==> src/rtl/alarm_melody_player_if.sv <==
// Ring-request / buzzer bundle between the alarm block and the melody player.
// master: alarm-block side (drives ring/stop); slave: melody player.
interface alarm_melody_player_if;
  logic       alarm_do;
  logic       stop;
  logic       buzzer;
  logic       busy;
  logic [3:0] note_idx;
  logic       song_done;

  modport master (
    output alarm_do, stop,
    input  buzzer, busy, note_idx, song_done
  );

  modport slave (
    input  alarm_do, stop,
    output buzzer, busy, note_idx, song_done
  );
endinterface

==> src/rtl/alarm_melody_player.sv <==
// Plays a looping 16-note square-wave melody on buzzer while alarm_do is held
// and stop is low; any drop of the request returns to IDLE on the next cycle.
module alarm_melody_player #(
  parameter int unsigned CLK_HZ      = 1_000_000,
  parameter int unsigned BEAT_CYCLES = 250_000,
  parameter int unsigned GAP_CYCLES  = 10_000
) (
  input  logic                  newclk,
  input  logic                  rst,
  alarm_melody_player_if.slave  bus
);

  // Half-periods rounded up from note frequencies given in centi-hertz.
  localparam longint unsigned CHZ = longint'(CLK_HZ) * 100;
  localparam logic [15:0] HP_C5 = 16'((CHZ + 2 * 52325  - 1) / (2 * 52325));
  localparam logic [15:0] HP_E5 = 16'((CHZ + 2 * 65926  - 1) / (2 * 65926));
  localparam logic [15:0] HP_G5 = 16'((CHZ + 2 * 78399  - 1) / (2 * 78399));
  localparam logic [15:0] HP_C6 = 16'((CHZ + 2 * 104650 - 1) / (2 * 104650));

  localparam logic [31:0] BEAT_LAST = 32'(BEAT_CYCLES - 1);
  localparam logic [31:0] GAP_LAST  = 32'(GAP_CYCLES - 1);

  typedef enum logic [1:0] {IDLE, LOAD, PLAY, GAP} state_t;

  state_t      state;
  logic [15:0] hp;
  logic [15:0] tone_cnt;
  logic [31:0] beat_cnt;
  logic [1:0]  beats_left;
  logic        buzzer;
  logic        busy;
  logic [3:0]  note_idx;
  logic        song_done;

  logic [15:0] rom_hp;
  logic [1:0]  rom_beats;

  // Second half of the song repeats the first, so only the low index bits matter.
  always_comb begin
    rom_hp    = '0;
    rom_beats = 2'd1;
    case (note_idx[2:0])
      3'd0: begin rom_hp = HP_C5; rom_beats = 2'd1; end
      3'd1: begin rom_hp = HP_E5; rom_beats = 2'd1; end
      3'd2: begin rom_hp = HP_G5; rom_beats = 2'd1; end
      3'd3: begin rom_hp = HP_C6; rom_beats = 2'd2; end
      3'd4: begin rom_hp = '0;    rom_beats = 2'd1; end
      3'd5: begin rom_hp = HP_G5; rom_beats = 2'd1; end
      3'd6: begin rom_hp = HP_C6; rom_beats = 2'd2; end
      3'd7: begin rom_hp = '0;    rom_beats = 2'd3; end
      default: ;
    endcase
  end

  always_ff @(posedge newclk) begin
    if (rst) begin
      state      <= IDLE;
      hp         <= '0;
      tone_cnt   <= '0;
      beat_cnt   <= '0;
      beats_left <= '0;
      buzzer     <= 1'b0;
      busy       <= 1'b0;
      note_idx   <= '0;
      song_done  <= 1'b0;
    end else begin
      song_done <= 1'b0;
      // Abort takes priority over every state action, including end-of-song.
      if (state != IDLE && (bus.stop || !bus.alarm_do)) begin
        state    <= IDLE;
        busy     <= 1'b0;
        buzzer   <= 1'b0;
        note_idx <= '0;
      end else begin
        case (state)
          IDLE: begin
            if (bus.alarm_do && !bus.stop) begin
              state    <= LOAD;
              busy     <= 1'b1;
              note_idx <= '0;
            end
          end
          LOAD: begin
            hp         <= rom_hp;
            beats_left <= (rom_beats == 2'd0) ? 2'd0 : rom_beats - 2'd1;
            tone_cnt   <= '0;
            beat_cnt   <= '0;
            buzzer     <= 1'b0;
            state      <= PLAY;
          end
          PLAY: begin
            if (hp == '0) begin
              buzzer <= 1'b0;
            end else if (tone_cnt == hp - 16'd1) begin
              tone_cnt <= '0;
              buzzer   <= ~buzzer;
            end else begin
              tone_cnt <= tone_cnt + 16'd1;
            end
            // The GAP transition overrides any toggle on the last PLAY cycle.
            if (beat_cnt == BEAT_LAST) begin
              beat_cnt <= '0;
              if (beats_left == 2'd0) begin
                state  <= GAP;
                buzzer <= 1'b0;
              end else begin
                beats_left <= beats_left - 2'd1;
              end
            end else begin
              beat_cnt <= beat_cnt + 32'd1;
            end
          end
          GAP: begin
            buzzer <= 1'b0;
            if (beat_cnt == GAP_LAST) begin
              beat_cnt  <= '0;
              note_idx  <= note_idx + 4'd1;
              song_done <= (note_idx == 4'd15);
              state     <= LOAD;
            end else begin
              beat_cnt <= beat_cnt + 32'd1;
            end
          end
          default: state <= IDLE;
        endcase
      end
    end
  end

  assign bus.buzzer    = buzzer;
  assign bus.busy      = busy;
  assign bus.note_idx  = note_idx;
  assign bus.song_done = song_done;

endmodule
==> src/flat_wrapper.sv <==
// flat-port wrapper written by rule: the top's interface ports become plain ports
module alarm_melody_player_flat 
#(
  parameter int unsigned CLK_HZ      = 1_000_000,
  parameter int unsigned BEAT_CYCLES = 250_000,
  parameter int unsigned GAP_CYCLES  = 10_000
)
  (newclk, rst, bus_alarm_do, bus_stop, bus_buzzer, bus_busy, bus_note_idx, bus_song_done);
  alarm_melody_player_if bus_i ();
  input  logic newclk;
  input  logic rst;
  input wire logic [$bits(bus_i.alarm_do)-1:0] bus_alarm_do;
  input wire logic [$bits(bus_i.stop)-1:0] bus_stop;
  output wire logic [$bits(bus_i.buzzer)-1:0] bus_buzzer;
  output wire logic [$bits(bus_i.busy)-1:0] bus_busy;
  output wire logic [$bits(bus_i.note_idx)-1:0] bus_note_idx;
  output wire logic [$bits(bus_i.song_done)-1:0] bus_song_done;
  assign bus_i.alarm_do = bus_alarm_do;
  assign bus_i.stop = bus_stop;
  assign bus_buzzer = bus_i.buzzer;
  assign bus_busy = bus_i.busy;
  assign bus_note_idx = bus_i.note_idx;
  assign bus_song_done = bus_i.song_done;
  alarm_melody_player #(.CLK_HZ(CLK_HZ), .BEAT_CYCLES(BEAT_CYCLES), .GAP_CYCLES(GAP_CYCLES)) u_core (.newclk(newclk), .rst(rst), .bus(bus_i));
endmodule
==> config.mk <==
export PLATFORM = ihp-sg13g2
export DESIGN_NAME = alarm_melody_player_flat
export DESIGN_NICKNAME = d
export VERILOG_FILES = /design/src/rtl/alarm_melody_player_if.sv /design/src/rtl/alarm_melody_player.sv /design/src/flat_wrapper.sv
export SDC_FILE = /design/constraint.sdc
export NUM_CORES = 1
export LEC_CHECK = 0
export BUFFER_PORTS_ARGS = -buffer_cell sg13g2_buf_2
export CORE_MARGIN = 20
export CORE_UTILIZATION = 45
export DETAILED_ROUTE_END_ITERATION = 16
export GPL_TIMING_DRIVEN = 0
export SETUP_SLACK_MARGIN = 0.05
export SLEW_MARGIN = 20
export SYNTH_ARGS = -nofsm -noshare
export SYNTH_HDL_FRONTEND = slang
export SYNTH_SLANG_ARGS = --single-unit
export TNS_END_PERCENT = 100
==> constraint.sdc <==
create_clock -name newclk -period 2.1 [get_ports newclk]
set_input_delay 0.42 -clock newclk [delete_from_list [all_inputs] [get_ports newclk]]
set_output_delay 0.42 -clock newclk [all_outputs]
set_load 0.005 [all_outputs]
==> results.rst, run 1 <==
.. list-table::
   :header-rows: 1

   * - Metric
     - Value
   * - Leakage power of the design
     - 533 nW
   * - Fmax
     - 536 MHz
   * - DP HPWL
     - 10.1 mm
   * - Die area
     - 0.0298 mm²
   * - Routability Congestion
     - 0.463
   * - Post-placement worst setup slack
     - -0.0747 ns
   * - Total power density per cell area
     - 330 mW/mm²
   * - Number of diodes added for antenna fixing
     - 0
   * - Clock tree from TritonCTS
     - built
   * - Warnings, synthesis
     - 1
   * - Setup repair after global routing missed its margin
     - no
   * - Later-pin clock latency in the skew report
     - 0.33 ns
   * - Total number of nets in the final design
     - 624
   * - Kind of end point of the critical path
     - flop
   * - Biggest area consumer among synthesized cells
     - sg13g2_dfrbpq_1
   * - Core region area
     - 0.0170 mm²
   * - Main area contributors after synthesis
     - sg13g2_dfrbpq_1 47%, sg13g2_nor2_1 5.7%, sg13g2_nand2_1 5.0%, sg13g2_xor2_1 4.4%, sg13g2_a21oi_1 4.4%
   * - Share of the synthesized area in the top cell type
     - 46.5%
   * - Peak supply drop
     - 2.51 mV
   * - Number of buffers created by CTS
     - 17
   * - Number of well taps
     - 0
   * - Number of vias after detailed routing
     - 3630
   * - Most congested layer reported by global routing
     - Metal2
   * - CP startpoint kind
     - input pin
   * - Pins over their fanout limit
     - 1
   * - Final Slew Violations
     - 0
   * - Most used standard cells in the synthesized netlist
     - 75 x sg13g2_dfrbpq_1, 62 x sg13g2_nor2_1, 54 x sg13g2_nand2_1
   * - Post-Route Skew
     - 0.00487 ns
   * - Routed wire length on Metal3
     - 5.79 mm
   * - Primary FF master, synth
     - sg13g2_dfrbpq_1
   * - Worst Path Required
     - 2.30 ns
   * - Final clock period utilization by the worst path
     - 88.9%
   * - Detail-routed net length per standard cell
     - 21.3 µm
   * - Cell area reported after detailed placement
     - 0.00861 mm²
   * - Maximum number of pins on one net before global-route repair
     - 17
   * - PnR worst setup slack
     - 0.233 ns
   * - Post-CTS Setup Inserts
     - 0
   * - Average vias per placed instance
     - 5.83
   * - Unique masters post-synth
     - 35
   * - Sequential element share of the synthesized area
     - 46.5%
   * - Clock slew seen by the registers of the worst setup and hold paths
     - 0.03 ns
   * - Final wirelength
     - 13.2 mm
   * - Most common cell in the netlist
     - sg13g2_dfrbpq_1
   * - Failing checks
     - fanout limit
   * - Routed wire length on Metal4
     - 304 µm
   * - Aggregate global-route resource usage
     - 6.44%
   * - Post-route worst hold slack
     - 0.287 ns
   * - Number of detailed-route iterations in the first pass
     - 4
   * - Result of the run
     - finished, violations left
   * - Final critical-path required period
     - 1.87 ns
   * - Final setup violation count
     - 0
   * - Grt ovf
     - 0
   * - Number of nets with antenna violations after routing
     - 0
   * - GR Util Metal2
     - 16.3%
   * - Netlist Area Pre-Place
     - 0.00790 mm²
   * - Transition at the pin with the smallest max-transition slack
     - 0.392 ns
   * - Mean post-synth cell area
     - 15.6 µm²
   * - Via count of the first global-routing pass
     - 3667
   * - Final-layout fill cell count
     - 967
   * - Metal3 track utilization from global routing
     - 10.1%
   * - Standard-cell row count
     - 34
   * - DRT Metal2 WL
     - 7.15 mm
   * - Fin. Hold Viols
     - 0
   * - Violation count after the first detailed-route iteration
     - 200
   * - Count of cells resized by post-cts repair
     - 0
   * - Residual DRC count
     - 0
   * - # H-tree levels
     - 4
   * - Initial Utilization
     - 46.6%
   * - Layout Cell Area excl Fill
     - 0.00903 mm²
   * - Initial antenna violation count
     - 0
   * - Port-buffer cells
     - 9
   * - Worst path arrival time
     - 2.07 ns
   * - Global-route Metal4 utilization
     - 0%
   * - Fraction of final layout cells sized beyond drive strength 1
     - 7.06%
   * - Root buffer cell
     - sg13g2_buf_4
   * - Vertical extent of the die
     - 172 µm
   * - Area growth from synthesis to layout
     - 14.3%
   * - IO Count
     - 11
   * - Sink count of the clock tree
     - 75
   * - Maximum capacitance violations
     - 0
   * - Number of standard cells after synthesis
     - 505
   * - Clock Path Buffers
     - 2
   * - Largest fanout on the critical path
     - 8
   * - Wire length of the first global-routing pass
     - 22.1 mm
   * - Worst slew margin
     - 84.4%
   * - Worst hold path type
     - reg -> reg
   * - Flops & latches, synth
     - 75
   * - Width of the chip
     - 172 µm
   * - Number of hold buffers added after CTS
     - 0
   * - Crit Path Class
     - in -> reg
-- cells in the final DEF, fill, tap and decap left out, drive strengths merged, types with 5 or more instances in the layout --
| cell | instances |
|---|---|
| mux2 | 8 |
| xor2 | 24 |
| nand2b | 12 |
| o21ai | 29 |
| nand3b | 5 |
| and2 | 7 |
| or2 | 10 |
| nor2 | 62 |
| nand3 | 28 |
| or3 | 5 |
| nor3 | 14 |
| dfrbpq | 75 |
| xnor2 | 15 |
| tiehi | 75 |
| a21oi | 41 |
| nor4 | 17 |
| nand4 | 18 |
| nand2 | 54 |
| buf | 69 |
| inv | 21 |
| nor2b | 11 |
-- layout make-up --
cell class	count	area [µm²]	share of cell area, %
tie cells	75	544	6.03
clock inverters	5	27.2	0.301
plain buffers	30	345	3.82
repair buffers	22	176	1.95
multi-input cells	383	3780	41.9
flip-flops and latches	75	3670	40.7
inverters	16	88.9	0.984
clock buffers	17	392	4.34
-- critical path, cell delays in order --
cell,delay [ns]
sg13g2_buf_2,0.06
sg13g2_nor2b_1,0.13
sg13g2_buf_2,0.11
sg13g2_buf_1,0.19
sg13g2_nand2_1,0.20
sg13g2_nor3_1,0.33
sg13g2_nor2b_1,0.27
sg13g2_nand4_1,0.17
sg13g2_xor2_1,0.12
sg13g2_nor2_1,0.07
-- state kept, by name (all words and copies together), names as in the netlist --
signal / flops
u_core.state: 2
u_core.hp: 7
u_core.bus.song_done: 1
u_core.rom_beats: 2
u_core.rom_hp: 7
u_core.bus.note_idx: 4
u_core.bus.busy: 1
u_core.beat_cnt: 32
u_core.bus.buzzer: 1
u_core.tone_cnt: 16
u_core.beats_left: 2
-- where the power goes --
group	total, mW	switching, mW	internal [mW]
Clock	0.962	0.381	0.580
Combinational	0.0981	0.0681	0.0299
Sequential	1.92	0.00303	1.92
-- logic make-up (layout without fill, tap and decap cells) --
logic type | Yosys count | count (layout) | share of synthesized area, %
AOI/OAI and AO/OA | 81 | 81 | 9.99
xor gates and xnor gates | 39 | 39 | 7.17
buffers and inverters | 46 | 90 | 5.49
DFF | 75 | 75 | 46.5
muxes | 8 | 8 | 1.86
other | 1 | 75 | 0.0919
and+or+nand+nor | 255 | 255 | 28.9
-- per-stage QoR --
stage | setup TNS [ns] | cells | power (mW) | utilization [%]
6_report | 0 | 623 | 2.98 | 53.2
5_1_grt | 0 | 623 | 3.08 | 53.2
4_1_cts | 0 | 623 | 3.01 | 53.2
3_5_place_dp | -0.0963 | 601 | 2.04 | 50.8
3_3_place_gp | 0 | 588 | 2.03 | 50.2
2_1_floorplan | 0 | 579 | 2.01 | -
-- path summary, 6_finish.rpt --
kind                                     start                          endpoint  slack (ns)  cells after the start
setup / recovery                  bus_alarm_do  u_core.beat_cnt[17]$_SDFFE_PP0P_        0.23                     10
hold / removal        u_core.rom_hp[8]$_DFF_P_         u_core.hp[8]$_SDFFE_PP0P_        0.29                      2
setup reg to reg  u_core.state[1]$_SDFFE_PP0P_  u_core.beat_cnt[17]$_SDFFE_PP0P_        0.27                      9
hold reg to reg       u_core.rom_hp[8]$_DFF_P_         u_core.hp[8]$_SDFFE_PP0P_        0.29                      2
-- per-layer routing --
layer | part of all wire, % | up-vias
Metal2 | 54 | 1619
Metal1 | - | 1955
Metal5 | 0 | -
Metal4 | 2.3 | 0
Metal3 | 44 | 56
Power figures use the tool's default switching activity.
==> inputs of run 2 (changes only) <==
- CTS_CLUSTER_DIAMETER: default -> 200
- clock period: 2.1 -> 1.6 ns (I/O delays scaled with it)
==> results.rst, run 2 (synthesized netlist as in run 1, its figures left out) <==
.. list-table::
   :header-rows: 1

   * - Metric
     - Value
   * - IO Count
     - 11
   * - Number of hold buffers added after CTS
     - 0
   * - Sequential Power Share
     - 64.2%
   * - Initial Utilization
     - 46.6%
   * - Most flops, register
     - u_core.beat_cnt
   * - First element of the critical path
     - u_core.beat_cnt[0]$_SDFFE_PP0P_
   * - Final wirelength
     - 14.6 mm
   * - Leakage power of the design
     - 500 nW
   * - Proportion of power drawn by combinational gates
     - 3.6%
   * - Aggregate global-route resource usage
     - 6.70%
   * - Worst r2r path cells
     - 11
   * - Series of cell instances along the critical path
     - and4_1, buf_8, and4_1, buf_2, nand4_1, buf_2, a221oi_1, buf_2, and2_2, nor2_1, nor2_1
   * - Hold endpoint
     - u_core.hp[0]$_SDFFE_PP0P_
   * - Final critical-path required period
     - 1.55 ns
   * - Fin. Hold Viols
     - 0
   * - Part of the power in the clock network
     - 32.2%
   * - Total number of nets in the final design
     - 671
   * - Wire length of the first global-routing pass
     - 23.1 mm
   * - Peak supply drop
     - 4.70 mV
   * - Number of diodes added for antenna fixing
     - 0
   * - Grt ovf
     - 0
   * - Routed wire length on Metal3
     - 6.02 mm
   * - Die area
     - 0.0298 mm²
   * - Number of detailed-route iterations in the first pass
     - 4
   * - Worst hold path type
     - reg -> reg
   * - DP HPWL
     - 10.1 mm
   * - Hold Path Cell Cnt
     - 2
   * - Worst reg2reg setup slack
     - 0.05 ns
   * - Average vias per placed instance
     - 5.75
   * - Total power density per cell area
     - 404 mW/mm²
   * - Final clock period utilization by the worst path
     - 97.1%
   * - Worst slew margin
     - 90.7%
   * - Core region area
     - 0.0170 mm²
   * - Result of the run
     - finished, violations left
   * - Initial antenna violation count
     - 0
   * - Post-placement worst setup slack
     - -0.475 ns
   * - Failing checks
     - fanout limit
   * - Number of buffers created by CTS
     - 17
   * - Commonest non-fill, non-tap cell in the layout
     - sg13g2_tiehi
   * - Area growth from synthesis to layout
     - 23.4%
   * - Violation count after the first detailed-route iteration
     - 207
   * - Width of the chip
     - 172 µm
   * - Number of flip-flops under the largest register name
     - 32
   * - Switching share of power
     - 15.3%
   * - Detail-routed net length per standard cell
     - 21.7 µm
   * - Fraction of final layout cells sized beyond drive strength 1
     - 17.0%
   * - Largest regs
     - u_core.beat_cnt x32, u_core.tone_cnt x16
   * - Worst path arrival time
     - 1.76 ns
   * - PnR worst setup slack
     - 0.0460 ns
   * - Final setup violation count
     - 0
   * - Worst path max stage delay
     - 0.18 ns
   * - DRT Metal2 WL
     - 8.04 mm
   * - Via count of the first global-routing pass
     - 3803
   * - Setup repair after global routing missed its margin
     - yes
   * - Port-buffer cells
     - 9
   * - Hold_sp
     - u_core.rom_hp[0]$_SDFF_PP0_
   * - Maximum capacitance violations
     - 0
   * - Maximum number of pins on one net before global-route repair
     - 17
   * - CP max stage cell
     - sg13g2_dfrbpq_2
   * - Transition at the pin with the smallest max-transition slack
     - 0.234 ns
   * - Later-pin clock latency in the skew report
     - 0.33 ns
   * - Sum Neg Setup Slack
     - 0 ns
   * - Power Internal
     - 3.33 mW
   * - # H-tree levels
     - 4
   * - Clock Path Buffers
     - 2
   * - Crit Path Class
     - reg -> reg
   * - Most common cell on crit path
     - sg13g2_buf_2
   * - R2R Path End
     - u_core.rom_hp[6]$_DFF_P_
   * - Kind of end point of the critical path
     - flop
   * - Start of the worst register-to-register path
     - u_core.beat_cnt[0]$_SDFFE_PP0P_
   * - Sink count of the clock tree
     - 75
   * - Fmax
     - 644 MHz
   * - Largest fanout on the critical path
     - 4
   * - Root buffer cell
     - sg13g2_buf_4
   * - Final Slew Violations
     - 0
   * - Most frequent cells in the layout
     - 75 x sg13g2_tiehi, 62 x sg13g2_buf_1, 62 x sg13g2_dfrbpq_1
   * - Highest metal layer with signal wires
     - Metal4
   * - Standard-cell row count
     - 34
   * - Clock tree from TritonCTS
     - built
   * - Net load switching power
     - 0.604 mW
   * - Post-Route Skew
     - 0.00544 ns
   * - Number of vias after detailed routing
     - 3855
   * - Worst Path Required
     - 1.80 ns
   * - Number of nets with antenna violations after routing
     - 0
   * - CP startpoint kind
     - flop
   * - Number of well taps
     - 0
   * - Routed wire length on Metal4
     - 506 µm
   * - Routability Congestion
     - 0.463
   * - Pins over their fanout limit
     - 1
   * - Vertical extent of the die
     - 172 µm
   * - Tot Pwr
     - 3.94 mW
   * - Residual DRC count
     - 0
   * - Clock slew seen by the registers of the worst setup and hold paths
     - 0.03 ns
==> run 2: metrics by stage <==
| step | instances | utilization [%] | cell area [µm²] | hold slack (ns) |
|---|---|---|---|---|
| 4_1_cts | 648 | 55.4 | 9390 | 0.288 |
| 3_5_place_dp | 601 | 50.8 | 8610 | 0.278 |
| 2_1_floorplan | 579 | - | 8440 | 0.263 |
| 6_report | 670 | 57.5 | 9750 | 0.288 |
| 3_3_place_gp | 588 | 50.2 | 8520 | 0.271 |
| 5_1_grt | 670 | 57.5 | 9750 | 0.302 |
==> run 2: critical path: cells and delay by family, from the launching register on <==
| family | cells | cell delay [ns] |
|---|---|---|
| DFF | 1 | 0.18 |
| and+or+nand+nor | 6 | 0.68 |
| AOI/OAI and AO/OA | 1 | 0.15 |
| buffers and inverters | 4 | 0.41 |
==> run 2: how the worst max path moves through the flow <==
stage / depth (start not counted) / endpoint / slack, ns
6_report: 11 / u_core.rom_hp[6]$_DFF_P_ / 0.05
5_1_grt: 10 / u_core.rom_hp[6]$_DFF_P_ / -0.07
4_1_cts: 10 / u_core.bus.buzzer$_SDFFE_PP0P_ / 0.05
3_5_place_dp: 10 / u_core.beat_cnt[17]$_SDFFE_PP0P_ / -0.47
3_3_place_gp: 9 / u_core.beat_cnt[17]$_SDFFE_PP0P_ / -0.29
2_1_floorplan: 9 / u_core.bus.buzzer$_SDFFE_PP0P_ / 0.05
==> run 2: repair_timing <==
item                                    in CTS  in global routing
endpoints found under the setup margin      34                 40
hold endpoints to repair                     0                  0
setup buffers                               26                 25
gates resized for setup                     31                 42
pin swaps                                   14                 33
==> run 2: cell type report <==
type	count	area, µm²
Buffer	27	370
Inverter	16	94.3
Clock inverter	5	27.2
Timing Repair Buffer	72	606
Tie cell	75	544
Multi-Input combinational cell	383	4020
Sequential cell	75	3700
Fill cell	921	7210
Clock buffer	17	392
==> run 2: layer usage <==
layer,GRT usage [%],vias up
Metal1,-,2045
Metal2,17.2,1711
Metal3,10.4,99
Metal4,0.0155,0
Metal5,0,-
==> run 2: power groups by stage <==
stage / logic, mW / clock network (mW) / registers (mW)
4_1_cts: 0.130 / 1.30 / 2.53
2_1_floorplan: 0.0902 / 0 / 2.55
3_5_place_dp: 0.126 / 0 / 2.55
5_1_grt: 0.160 / 1.38 / 2.53
3_3_place_gp: 0.119 / 0 / 2.55
6_report: 0.142 / 1.27 / 2.53
